$ cat src/rtl/btn_add_sub.sv
// Registered 2-bit-style adder/subtractor whose ADD/SUB mode is latched from push buttons.
// Optional BTN_SYNC_EN adds a two-flop synchronizer on each button ahead of mode decoding.
module btn_add_sub #(
  parameter int WIDTH = 2
) (
  input  logic             clk,
  input  logic             rst,
  input  logic [WIDTH-1:0] A,
  input  logic [WIDTH-1:0] B,
  input  logic             btn1,
  input  logic             btn2,
  input  logic             Cin,
  output logic [WIDTH-1:0] S,
  output logic             C0
);

  typedef enum logic [1:0] {
    IDLE = 2'd0,
    ADD  = 2'd1,
    SUB  = 2'd2
  } mode_t;

  mode_t            r_mode;
  mode_t            w_op;
  logic             w_btn1;
  logic             w_btn2;
  logic [WIDTH-1:0] r_s;
  logic             r_c0;
  logic [WIDTH-1:0] w_s_next;
  logic             w_c0_next;
  logic [WIDTH:0]   w_cin_ext;
  logic [WIDTH:0]   w_sum;
  logic [WIDTH:0]   w_diff;

`ifdef BTN_SYNC_EN
  logic [1:0] r_btn1_sync;
  logic [1:0] r_btn2_sync;

  // NOTE: non-blocking assignments for every flop so all registers see pre-edge values.
  always_ff @(posedge clk) begin
    if (rst) begin
      r_btn1_sync <= 2'b00;
      r_btn2_sync <= 2'b00;
    end else begin
      r_btn1_sync <= {r_btn1_sync[0], btn1};
      r_btn2_sync <= {r_btn2_sync[0], btn2};
    end
  end

  assign w_btn1 = r_btn1_sync[1];
  assign w_btn2 = r_btn2_sync[1];
`else
  assign w_btn1 = btn1;
  assign w_btn2 = btn2;
`endif

  assign w_cin_ext = {{WIDTH{1'b0}}, Cin};
  assign w_sum     = {1'b0, A} + {1'b0, B} + w_cin_ext;
  // The top bit of the (WIDTH+1)-bit difference is set exactly when A < B + Cin.
  assign w_diff    = {1'b0, A} - {1'b0, B} - w_cin_ext;

  // NOTE: defaults first in always_comb so no path leaves a signal unassigned (no latch).
  always_comb begin
    w_op = r_mode;
    case ({w_btn1, w_btn2})
      2'b10:   w_op = ADD;
      2'b01:   w_op = SUB;
      default: w_op = r_mode;
    endcase
  end

  always_comb begin
    w_s_next  = '0;
    w_c0_next = 1'b0;
    case (w_op)
      ADD: begin
        w_s_next  = w_sum[WIDTH-1:0];
        w_c0_next = w_sum[WIDTH];
      end
      SUB: begin
        w_s_next  = w_diff[WIDTH-1:0];
        w_c0_next = w_diff[WIDTH];
      end
      default: begin
        w_s_next  = '0;
        w_c0_next = 1'b0;
      end
    endcase
  end

  always_ff @(posedge clk) begin
    if (rst) begin
      r_mode <= IDLE;
      r_s    <= '0;
      r_c0   <= 1'b0;
    end else begin
      r_mode <= w_op;
      r_s    <= w_s_next;
      r_c0   <= w_c0_next;
    end
  end

  assign S  = r_s;
  assign C0 = r_c0;

endmodule

$ cat config.mk
export PLATFORM = asap7
export DESIGN_NAME = btn_add_sub
export DESIGN_NICKNAME = d
export VERILOG_FILES = /design/src/rtl/btn_add_sub.sv
export SDC_FILE = /design/constraint.sdc
export NUM_CORES = 1
export LEC_CHECK = 0
export BUFFER_PORTS_ARGS = -buffer_cell BUFx2_ASAP7_75t_R
export CAP_MARGIN = 5
export CORE_AREA = 1 1 5.1 5.3
export CORNER = TC
export CTS_CLUSTER_DIAMETER = 25
export DETAILED_ROUTE_END_ITERATION = 8
export DIE_AREA = 0 0 6.1 6.3
export PLACE_DENSITY = 0.62
export SETUP_SLACK_MARGIN = 10.0
export SLEW_MARGIN = 25
export SYNTH_ARGS = -nofsm -noshare
export SYNTH_HDL_FRONTEND = slang
export SYNTH_SLANG_ARGS = --single-unit
$ cat constraint.sdc
# times in ps, capacitances in fF
create_clock -name clk -period 250 [get_ports clk]
set_input_delay 12.5 -clock clk [delete_from_list [all_inputs] [get_ports clk]]
set_output_delay 12.5 -clock clk [all_outputs]
set_load 1 [all_outputs]
==> parameters.txt, run 1 <==
Parameter                              Value

STA
  Peak clock frequency supported by timing ... 5823 MHz
  Worst slew margin ... 0.7883
  Minimum period implied by the final worst setup slack ... 171.7 ps
  Final Skew ... 2.005 ps
  Transition time at the pin with the least slew margin ... ~68 ps
  Setup repair after global routing missed its margin ... false
  Count of final hold-check violations ... 0
  Final setup violation count ... 0
  Setup TNS ... 0 ps
  Min Hold Slack ... 7.033 ps
  Fin. max-slew vios ... 0
  Final Cycle Share ... 0.6869

Critical path
  Origin of the critical flop-to-flop path ... r_mode[1]
  Setup slack of the worst register-to-register path ... 89 ps
  Worst Setup Path Type ... input pin to flop
  Worst endpoint data arrival time ... 195 ps
  Crit start category ... input pin
  Logic depth of the worst register-to-register path ... 4
  Start point of the critical path ... B[0]
  CP Max Fanout ... 2
  CP Capture Point ... S[1]
  Sort of element at the end of the critical path ... flop
  Endpoint of the most critical register-to-register path ... S[1]
  Worst EP required ... 273 ps

GRT
  Wire length of the first global-routing pass ... approximately 140 µm
  Via count of the first global-routing pass ... around 370
  Maximum number of pins on one net before global-route repair ... 5
  Global-route total usage across every layer ... 0.03139
  Congestion Overflow GR ... 0

Final layout
  Filler-free cell count of the finished design ... 87
  Register cell area after layout ... about 1.5 µm²
  Fraction of final layout cells with drive strength greater than 1 ... 0.5263
  Design Area, Final ... 6.998 µm²
  Diode count ... 0
  Fillers ... 89
  Fin util ... 0.4267
  Area added between synthesis and finish ... 39.13%
  Layout net count ... 70
  Multi-input logic area ... 2.887 µm²

Synthesis
  Area share of the largest cell type after synthesis ... 0.2899
  Summed instance area of the synthesized netlist ... between 5 and 6 µm²
  Asr flop ratio synth ... 0
  Most frequent cell after synthesis ... INVx1_ASAP7_75t_R
  Post-synthesis area per instance ... 0.1198 µm²
  Sequential share of the synthesized area ... 0.2899
  Yosys warns ... 1
  Flops & latches, synth ... 5
  Mapped Cells ... 42
  Post-synthesis cell type count ... 11
  Leading area contributor after synthesis ... DFFHQNx1_ASAP7_75t_R
  Number of nets in the synthesized netlist ... 54
  Cells taking the most area after synthesis ... DFFHQNx1_ASAP7_75t_R (29%), FAx1_ASAP7_75t_R (12%), INVx1_ASAP7_75t_R (11%)
  Most numerous cell types in the synthesized netlist ... INVx1_ASAP7_75t_R (13), DFFHQNx1_ASAP7_75t_R (5), AND3x1_ASAP7_75t_R (4)
  Top flip-flop cell by instance count after synthesis ... DFFHQNx1_ASAP7_75t_R

Clock network
  Setup fix buffers added after clock tree synthesis ... 0
  Hold buffers post-CTS ... 0
  Total number of H-tree levels ... 1
  Clock-pin slew on the worst setup and hold paths ... 11 ps
  Worst-skew pair later-pin latency ... 36 ps
  Maximum clock path buffer count ... 2
  Clock buffer count from CTS ... 3
  Number of instances resized during post-cts repair ... 0
  Clock tree root driver cell ... BUFx2_ASAP7_75t_R
  Sinks on Clock Net ... 5
  TritonCTS clock tree ... built

Min path
  Kind of path behind the tightest hold check ... input pin to flop

Flow run
  Max Cap Violations ... 0

Status
  Run status ... completed

Power and ir drop
  Clock power share ... 0.345
  Peak supply drop ... 1.982 mV
  Switching share of total power ... 0.2667
  Switching power of the nets ... around 0.020 mW
  Power density cells ... between 10000 and 15000 nW/µm²
  Cell internal pwr ... 0.05445 mW
  Leakage ... 4.968 nW
  Logic gate share of total power ... 0.290
  Sequential cell fraction of total power ... 0.366

Die
  Total die area ... 38.43 µm²
  Die width ... ~6.1 µm
  Boundary pin count ... 12
  Floorplan die height ... roughly 6.3 µm
  Area of the placeable core ... 16.40 µm²
  Starting density of the core ... 0.3067
  Num rows ... 15

Placed design
  Cell Count Post-Placement ... 83
  Instance area after placement ... 6.707 µm²
  Placer congestion estimate ... 0.4627
  # port buffers ... 11
  Total half-perimeter wirelength after legalization and detailed placement ... around 67 µm

Drt
  DRC violations left ... 0
  Initial DRT Pass Iterations ... 2
  Count of antenna-violating nets left after detailed routing ... 0
  Average wire per standard cell ... 0.8161 µm
  Number of DRC markers after the initial detailed-route iteration ... 4
  Number of vias per cell after detailed routing ... 3.759
  Total wire length after detailed routing ... 71 µm
  Total number of vias ... 327
power groups by stage:
stage	sequential [mW]	combinational, mW	clock [mW]
floorplan	0.0276	0.0162	0
global placement	0.0277	0.0215	0
detailed placement	0.0277	0.0217	0
CTS	0.0272	0.0217	0.0261
global route	0.0272	0.0227	0.0282
finish	0.0272	0.0215	0.0256
cell families (layout without fill, tap and decap cells):
logic type / after synthesis / in the layout / share of synthesized area
DFF: 5 / 5 / 0.2899
AOI/OAI and AO/OA: 3 / 3 / 0.06087
adders and majority gates: 8 / 8 / 0.2580
xor gates and xnor gates: 4 / 4 / 0.1333
and+or+nand+nor: 7 / 7 / 0.1217
buffers and inverters: 15 / 30 / 0.1362
sequential cells by signal, indices dropped and copies added (netlist names):
register and flops:
C0 1, r_mode 2, S 2
layer usage:
layer	track usage	vias up	wire length (µm)
M1	-	141	-
M2	0.05252	161	26
M3	0.05045	17	28
M4	0.02752	8	11
M5	0.02829	0	5
M6	0	0	0
M7	0	-	0
worst min path at each step:
stage	startpoint	endpoint	slack [ps]	depth (start not counted)
after CTS	rst	S[1]	7	3
final	rst	S[1]	7	3
after global routing	rst	S[1]	6	3
after global placement	rst	S[1]	46	3
after floorplan	rst	S[1]	27	2
after detailed placement	rst	S[1]	46	3
worst max-delay path, stage by stage:
cell and delay, ps:
BUFx2_ASAP7_75t_R 13, INVx1_ASAP7_75t_R 18, FAx1_ASAP7_75t_R 46, XNOR2x1_ASAP7_75t_R 33, XNOR2x1_ASAP7_75t_R 24, AND3x1_ASAP7_75t_R 26, OA21x2_ASAP7_75t_R 21
final cells by class:
cell class | count | area share
clock buffer | 4 | 0.04167
inverter | 15 | 0.09792
multi-input combinational | 22 | 0.4125
sequential | 5 | 0.2083
tap | 30 | 0.1250
timing repair buffer | 11 | 0.1146
metrics by stage:
stage / setup slack, ps / power, mW
after floorplan: 60.55 / 0.04384
after global placement: 39.15 / 0.04918
after detailed placement: 35.18 / 0.04947
after CTS: 76.86 / 0.07503
after global routing: 72.30 / 0.07817
final: 78.28 / 0.07426
cell usage in the layout (no fill, tap or decap):
cell / netlist / routed
AND2x2_ASAP7_75t_R: 3 / 3
AND3x1_ASAP7_75t_R: 4 / 4
BUFx2_ASAP7_75t_R: 0 / 15
DFFHQNx1_ASAP7_75t_R: 5 / 5
FAx1_ASAP7_75t_R: 3 / 3
INVx1_ASAP7_75t_R: 13 / 13
INVx2_ASAP7_75t_R: 2 / 2
MAJx2_ASAP7_75t_R: 3 / 3
MAJx3_ASAP7_75t_R: 2 / 2
OA21x2_ASAP7_75t_R: 3 / 3
XNOR2x1_ASAP7_75t_R: 2 / 2
XOR2x2_ASAP7_75t_R: 2 / 2
(Power assumes the default switching activity.)
==> run 2, diff against run 1 <==
PLACE_DENSITY = 0.64   (was 0.62)
clock period = 144 ps   (was 250 ps; I/O delays follow)
==> run 2 against run 1 <==
- the run now ends with setup timing unresolved
- worst setup slack worse by 96 ps
- core utilization increased by 2.8 points
- non-clock buffer count rose by 3
- register-to-register slack got worse by 110 ps
- clock-buffer cell count did not move
- via count up 2.4%
- clock power grew 72%
- sequential power rose by 74%
- flip-flop and latch count unchanged
- die area unchanged
- critical path type is now flop to flop
- largest power group unchanged
==> parameters.txt, run 2 (synthesis results as in run 1) <==
Parameter                              Value

Power and ir drop
  Leakage ... 5.643 nW (+14%)
  Peak supply drop ... 3.966 mV (+100%)
  Power density cells ... 17780 nW/µm² (+68%)

Final layout
  Most frequent cells in the layout ... BUFx2_ASAP7_75t_R (15), INVx1_ASAP7_75t_R (11), DFFHQNx1_ASAP7_75t_R (5)
  Leading cell type in the layout, fill and taps excluded ... BUFx2_ASAP7_75t_R
  Filler-free cell count of the finished design ... 90 (+3.4%)
  Layout net count ... 73 (+4.3%)
  Area added between synthesis and finish ... 48.41%
  Fraction of final layout cells with drive strength greater than 1 ... 0.5833 (+0.05702)
  Diode count ... 0 (unchanged)

Critical path
  Sort of element at the end of the critical path ... flop
  CP Capture Point ... S[1]
  Slowest library cell on the worst path ... DFFHQNx1_ASAP7_75t_R
  Crit start category ... flop
  Start point of the critical path ... r_mode[1]
  CP Max Fanout ... 3 (+1)
  Endpoint of the most critical register-to-register path ... S[1]
  Worst endpoint data arrival time ... 185 ps (-10 ps)
  Origin of the critical flop-to-flop path ... r_mode[1]
  Worst Setup Path Type ... flop to flop
  Worst EP required ... 168 ps (-105 ps)
  Critical-path cell list ... INVx1, MAJx3, AND3x1, OA21x2
  Logic depth of the worst register-to-register path ... 4 (unchanged)
  Delay of the slowest cell on the worst path ... 60 ps (+14 ps)
  Setup slack of the worst register-to-register path ... -17 ps (-106 ps)

Clock network
  TritonCTS clock tree ... built
  Total number of H-tree levels ... 1 (unchanged)
  Worst-skew pair later-pin latency ... 35 ps (about the same)
  Clock buffer count from CTS ... 3 (unchanged)
  Hold buffers post-CTS ... 0 (unchanged)
  Number of instances resized during post-cts repair ... 0 (unchanged)
  Clock-pin slew on the worst setup and hold paths ... 12 ps (about the same)
  Sinks on Clock Net ... 5 (unchanged)
  Maximum clock path buffer count ... 2 (unchanged)
  Clock tree root driver cell ... BUFx2_ASAP7_75t_R

Die
  Floorplan die height ... 6.300 µm (unchanged)
  Starting density of the core ... 0.3067 (unchanged)
  Boundary pin count ... 12 (unchanged)
  Area of the placeable core ... 16.40 µm² (unchanged)
  Num rows ... 15 (unchanged)
  Die width ... 6.100 µm (unchanged)
  Total die area ... 38.43 µm² (unchanged)

Min path
  Kind of path behind the tightest hold check ... input pin to flop
  Worst hold path cell count ... 3 (unchanged)

STA
  Minimum period implied by the final worst setup slack ... approximately 160 ps
  Transition time at the pin with the least slew margin ... 56.98 ps (-10.78 ps)
  Worst slew margin ... 0.8220 (+0.03368)
  Setup repair after global routing missed its margin ... true
  Fin. max-slew vios ... 0 (unchanged)
  Count of final hold-check violations ... 0 (unchanged)
  Final worst slack ... -17.34 ps (-95.62 ps)
  Peak clock frequency supported by timing ... 6198 MHz
  Final Skew ... 1.641 ps (-0.3641 ps)
  Setup TNS ... -47.98 ps (-47.98 ps)
  Final Cycle Share ... 1.120
  Final setup violation count ... 4 (+4)

GRT
  Congestion Overflow GR ... 0 (unchanged)
  Global-route total usage across every layer ... 0.02639 (-0.005002)
  Via count of the first global-routing pass ... 345 (-6.3%)
  Wire length of the first global-routing pass ... 119 µm (-14%)
  Maximum number of pins on one net before global-route repair ... 5 (unchanged)

Drt
  Count of antenna-violating nets left after detailed routing ... 0 (unchanged)
  DRC violations left ... 0 (unchanged)
  Number of vias per cell after detailed routing ... 3.722 (-0.97%)
  Number of DRC markers after the initial detailed-route iteration ... 0 (-4)
  Total number of vias ... 335 (+2.4%)
  Average wire per standard cell ... 0.7222 µm (-12%)
  Total wire length after detailed routing ... 65 µm (-8.5%)
  Initial DRT Pass Iterations ... 1 (-1)

Placed design
  Total half-perimeter wirelength after legalization and detailed placement ... 60.90 µm (-8.6%)
  # port buffers ... 11 (unchanged)
  Cell Count Post-Placement ... 85 (+2.4%)
  Placer congestion estimate ... 0.4573 (-1.2%)

Status
  Run status ... complete, but fails checks
  Violated checks ... setup timing

Flow run
  Max Cap Violations ... 0 (unchanged)
run 2: repair_timing:
action,in CTS,in global routing
gates cloned,0,0
pin swaps,2,1
setup buffers,0,1
endpoints found under the setup margin,3,5
run 2: final cells by class:
cell class,count,area [µm²]
Sequential cell,5,1.458
Multi-Input combinational cell,22,2.887
Timing Repair Buffer,14,1.064
Tap cell,30,0.8748
Inverter,15,0.8894
Fill cell,96,8.938
Clock buffer,4,0.2916
run 2: how the worst min path moves through the flow:
stage               from  endpoint  slack [ps]
global route         rst      S[1]         0.3
global placement     rst      S[1]          40
finish               rst      S[1]         0.8
floorplan            rst      S[1]          22
CTS                  rst      S[1]         0.7
detailed placement   rst      S[1]          40
run 2: critical path: cells and delay by family (launching register included):
kind	cells	cell delay (ps)
adders and majority gates	1	29
and+or+nand+nor	1	25
buffers and inverters	1	14
AOI/OAI and AO/OA	1	21
DFF	1	60
run 2: power by group:
group / internal (mW) / leakage, nW / total, mW / switching, mW
Sequential: 0.0456 / 1.12 / 0.0472 / 0.00152
Clock: 0.0277 / 0.273 / 0.0440 / 0.0163
Combinational: 0.0238 / 4.25 / 0.0416 / 0.0178
run 2: through the flow:
stage / hold slack (ps) / cell area, µm² / utilization / total power, mW / worst slack (ps)
finish: 0.7790 / 7.465 / 0.4551 / 0.1327 / -17.34
global route: 0.2656 / 7.465 / 0.4551 / 0.1389 / -21.61
CTS: 0.7342 / 7.377 / 0.4498 / 0.1331 / -16.97
detailed placement: 39.69 / 7.086 / 0.4320 / 0.08919 / -58.08
global placement: 39.77 / 7.086 / 0.4320 / 0.08892 / -58.31
floorplan: 21.80 / 5.234 / - / 0.07680 / -23.71
run 2: layer usage:
metal	part of all wire	vias up	routed length [µm]	global-route usage
M7	0	-	0	0
M6	0	0	0	0
M5	0.092	0	6	0.02067
M4	0.17	6	11	0.02867
M3	0.38	21	25	0.03662
M2	0.34	159	22	0.04948
M1	-	149	-	-
==> run 3, diff against run 2 <==
CTS_BUF_LIST = BUFx4_ASAP7_75t_R   (was default)
==> run 3 against run 2 <==
- the flow still finishes with violations (setup timing)
- power up 16%
- sequential power about the same
- cell area up 2.5%
- highest routed layer unchanged
==> parameters.txt, run 3 (synthesis results as in run 1) <==
Parameter                              Value

Clock network
  Clock tree root driver cell ... BUFx4_ASAP7_75t_R
  TritonCTS clock tree ... built
  Total number of H-tree levels ... 1 (unchanged)
  Clock-pin slew on the worst setup and hold paths ... 11 ps (about the same)
  Maximum clock path buffer count ... 2 (unchanged)
  Worst-skew pair later-pin latency ... 45 ps (+9 ps)
  Clock buffer count from CTS ... 3 (unchanged)
  Sinks on Clock Net ... 5 (unchanged)
  Number of instances resized during post-cts repair ... 0 (unchanged)

STA
  Fin. max-slew vios ... 0 (unchanged)
  Worst slew margin ... 0.8220 (unchanged)
  Minimum period implied by the final worst setup slack ... 160.2 ps (-1.125 ps)
  Setup repair after global routing missed its margin ... true
  Final Skew ... 0.9889 ps (-0.6516 ps)
  Transition time at the pin with the least slew margin ... 56.98 ps (unchanged)
  Final setup violation count ... 4 (unchanged)
  Final worst slack ... -16.21 ps (+1.124 ps)
  Count of final hold-check violations ... 0 (unchanged)
  Peak clock frequency supported by timing ... 6242 MHz (+0.70%)
  Final Cycle Share ... 1.113 (-0.007809)

Critical path
  Worst endpoint data arrival time ... 194 ps (+9 ps)
  Worst EP required ... 178 ps (+10 ps)
  Crit start category ... flop
  Slowest library cell on the worst path ... DFFHQNx1_ASAP7_75t_R
  Critical-path cell list ... INVx1, MAJx3, AND3x1, OA21x2
  Delay of the slowest cell on the worst path ... 59 ps (about the same)
  CP Max Fanout ... 3 (unchanged)
  Sort of element at the end of the critical path ... flop
  Worst Setup Path Type ... flop to flop
  Origin of the critical flop-to-flop path ... r_mode[1]
  Start point of the critical path ... r_mode[1]

Die
  Boundary pin count ... 12 (unchanged)
  Total die area ... 38.43 µm² (unchanged)
  Die width ... 6.100 µm (unchanged)
  Starting density of the core ... 0.3067 (unchanged)
  Floorplan die height ... 6.300 µm (unchanged)
  Num rows ... 15 (unchanged)
  Area of the placeable core ... 16.40 µm² (unchanged)

Drt
  Total number of vias ... 339 (+1.2%)
  Number of vias per cell after detailed routing ... 3.725 (about the same)
  Total wire length after detailed routing ... 65 µm (unchanged)
  Initial DRT Pass Iterations ... 1 (unchanged)
  DRC violations left ... 0 (unchanged)
  Average wire per standard cell ... 0.7143 µm (-1.1%)
  Number of DRC markers after the initial detailed-route iteration ... 0 (unchanged)
  Count of antenna-violating nets left after detailed routing ... 0 (unchanged)

Placed design
  # port buffers ... 11 (unchanged)
  Placer congestion estimate ... 0.4573 (unchanged)
  Total half-perimeter wirelength after legalization and detailed placement ... 60.90 µm (unchanged)
  Instance area after placement ... 7.086 µm² (unchanged)
  Worst slack at placement ... -58.08 ps (unchanged)
  Cell Count Post-Placement ... 85 (unchanged)

Flow run
  Max Cap Violations ... 0 (unchanged)

Min path
  Kind of path behind the tightest hold check ... input pin to flop
  Startpoint of the most critical hold path ... rst

Power and ir drop
  Leakage ... 5.915 nW (+4.8%)
  Peak supply drop ... 4.758 mV (+20%)
  Power density cells ... 20200 nW/µm² (+14%)

GRT
  Wire length of the first global-routing pass ... 119 µm (unchanged)
  Congestion Overflow GR ... 0 (unchanged)
  Maximum number of pins on one net before global-route repair ... 5 (unchanged)
  Global-route total usage across every layer ... 0.02639 (unchanged)
  Via count of the first global-routing pass ... 345 (unchanged)

Final layout
  Area added between synthesis and finish ... 52.18%
  Fin util ... 0.4667 (+0.01156)
  Layout net count ... 74 (+1.4%)
  Fraction of final layout cells with drive strength greater than 1 ... 0.5902 (+0.006831)
  Diode count ... 0 (unchanged)
  Most frequent cells in the layout ... BUFx2_ASAP7_75t_R (12), INVx1_ASAP7_75t_R (11), DFFHQNx1_ASAP7_75t_R (5)
  Filler-free cell count of the finished design ... 91 (+1.1%)
  Leading cell type in the layout, fill and taps excluded ... BUFx2_ASAP7_75t_R
  Design Area, Final ... 7.655 µm² (+2.5%)

Status
  Violated checks ... setup timing
  Run status ... complete, but fails checks
[run 3: worst max-delay path: cells and delay by family, from the launching register on]
family	cells	cell delay, ps
AO/OA/AOI/OAI	1	21
adder cells (fa/ha/maj)	1	29
buffers and inverters	1	14
flip-flops	1	59
AND/OR/NAND/NOR	1	25
[run 3: stage by stage]
step	power (mW)	setup TNS, ps	hold WS [ps]
after detailed placement	0.08919	-118.4	39.69
after CTS	0.1550	-39.56	7.224
after global placement	0.08892	-120.5	39.77
after floorplan	0.07680	-38.98	21.80
after global routing	0.1608	-59.19	7.811
final	0.1546	-44.33	6.910
[run 3: final timing paths]
kind                            cells past startpoint         to  slack (ps)
worst min-delay path                                4       S[1]           7
worst max register to register                      4       S[1]         -16
worst max-delay path                                4       S[1]         -16
worst min register to register                      3  r_mode[0]         103
[run 3: where the power goes]
part           switching, mW  internal (mW)  total, mW
Sequential           0.00152         0.0456     0.0472
Combinational         0.0179         0.0241     0.0420
Clock                 0.0163         0.0491     0.0654
[run 3: final cells by class]
class | instances | area, µm²
multi-input combinational | 22 | 2.887
sequential | 5 | 1.458
fill | 100 | 8.748
tap | 30 | 0.8748
inverter | 15 | 0.8894
clock buffer | 4 | 0.4082
timing repair buffer | 15 | 1.137
[run 3: per-layer routing]
layer | routed length [µm] | up-vias | track usage
M2 | 23 | 161 | 0.04948
M1 | - | 151 | -
M3 | 24 | 21 | 0.03662
M5 | 6 | 0 | 0.02067
M6 | 0 | 0 | 0
M7 | 0 | - | 0
M4 | 11 | 6 | 0.02867
[run 3: repair_timing]
item | CTS | global route
hold endpoints to repair | 3 | 0
hold buffers | 1 | 0
endpoints found under the setup margin | 3 | 5
setup buffers | 0 | 1
pin swaps | 2 | 1
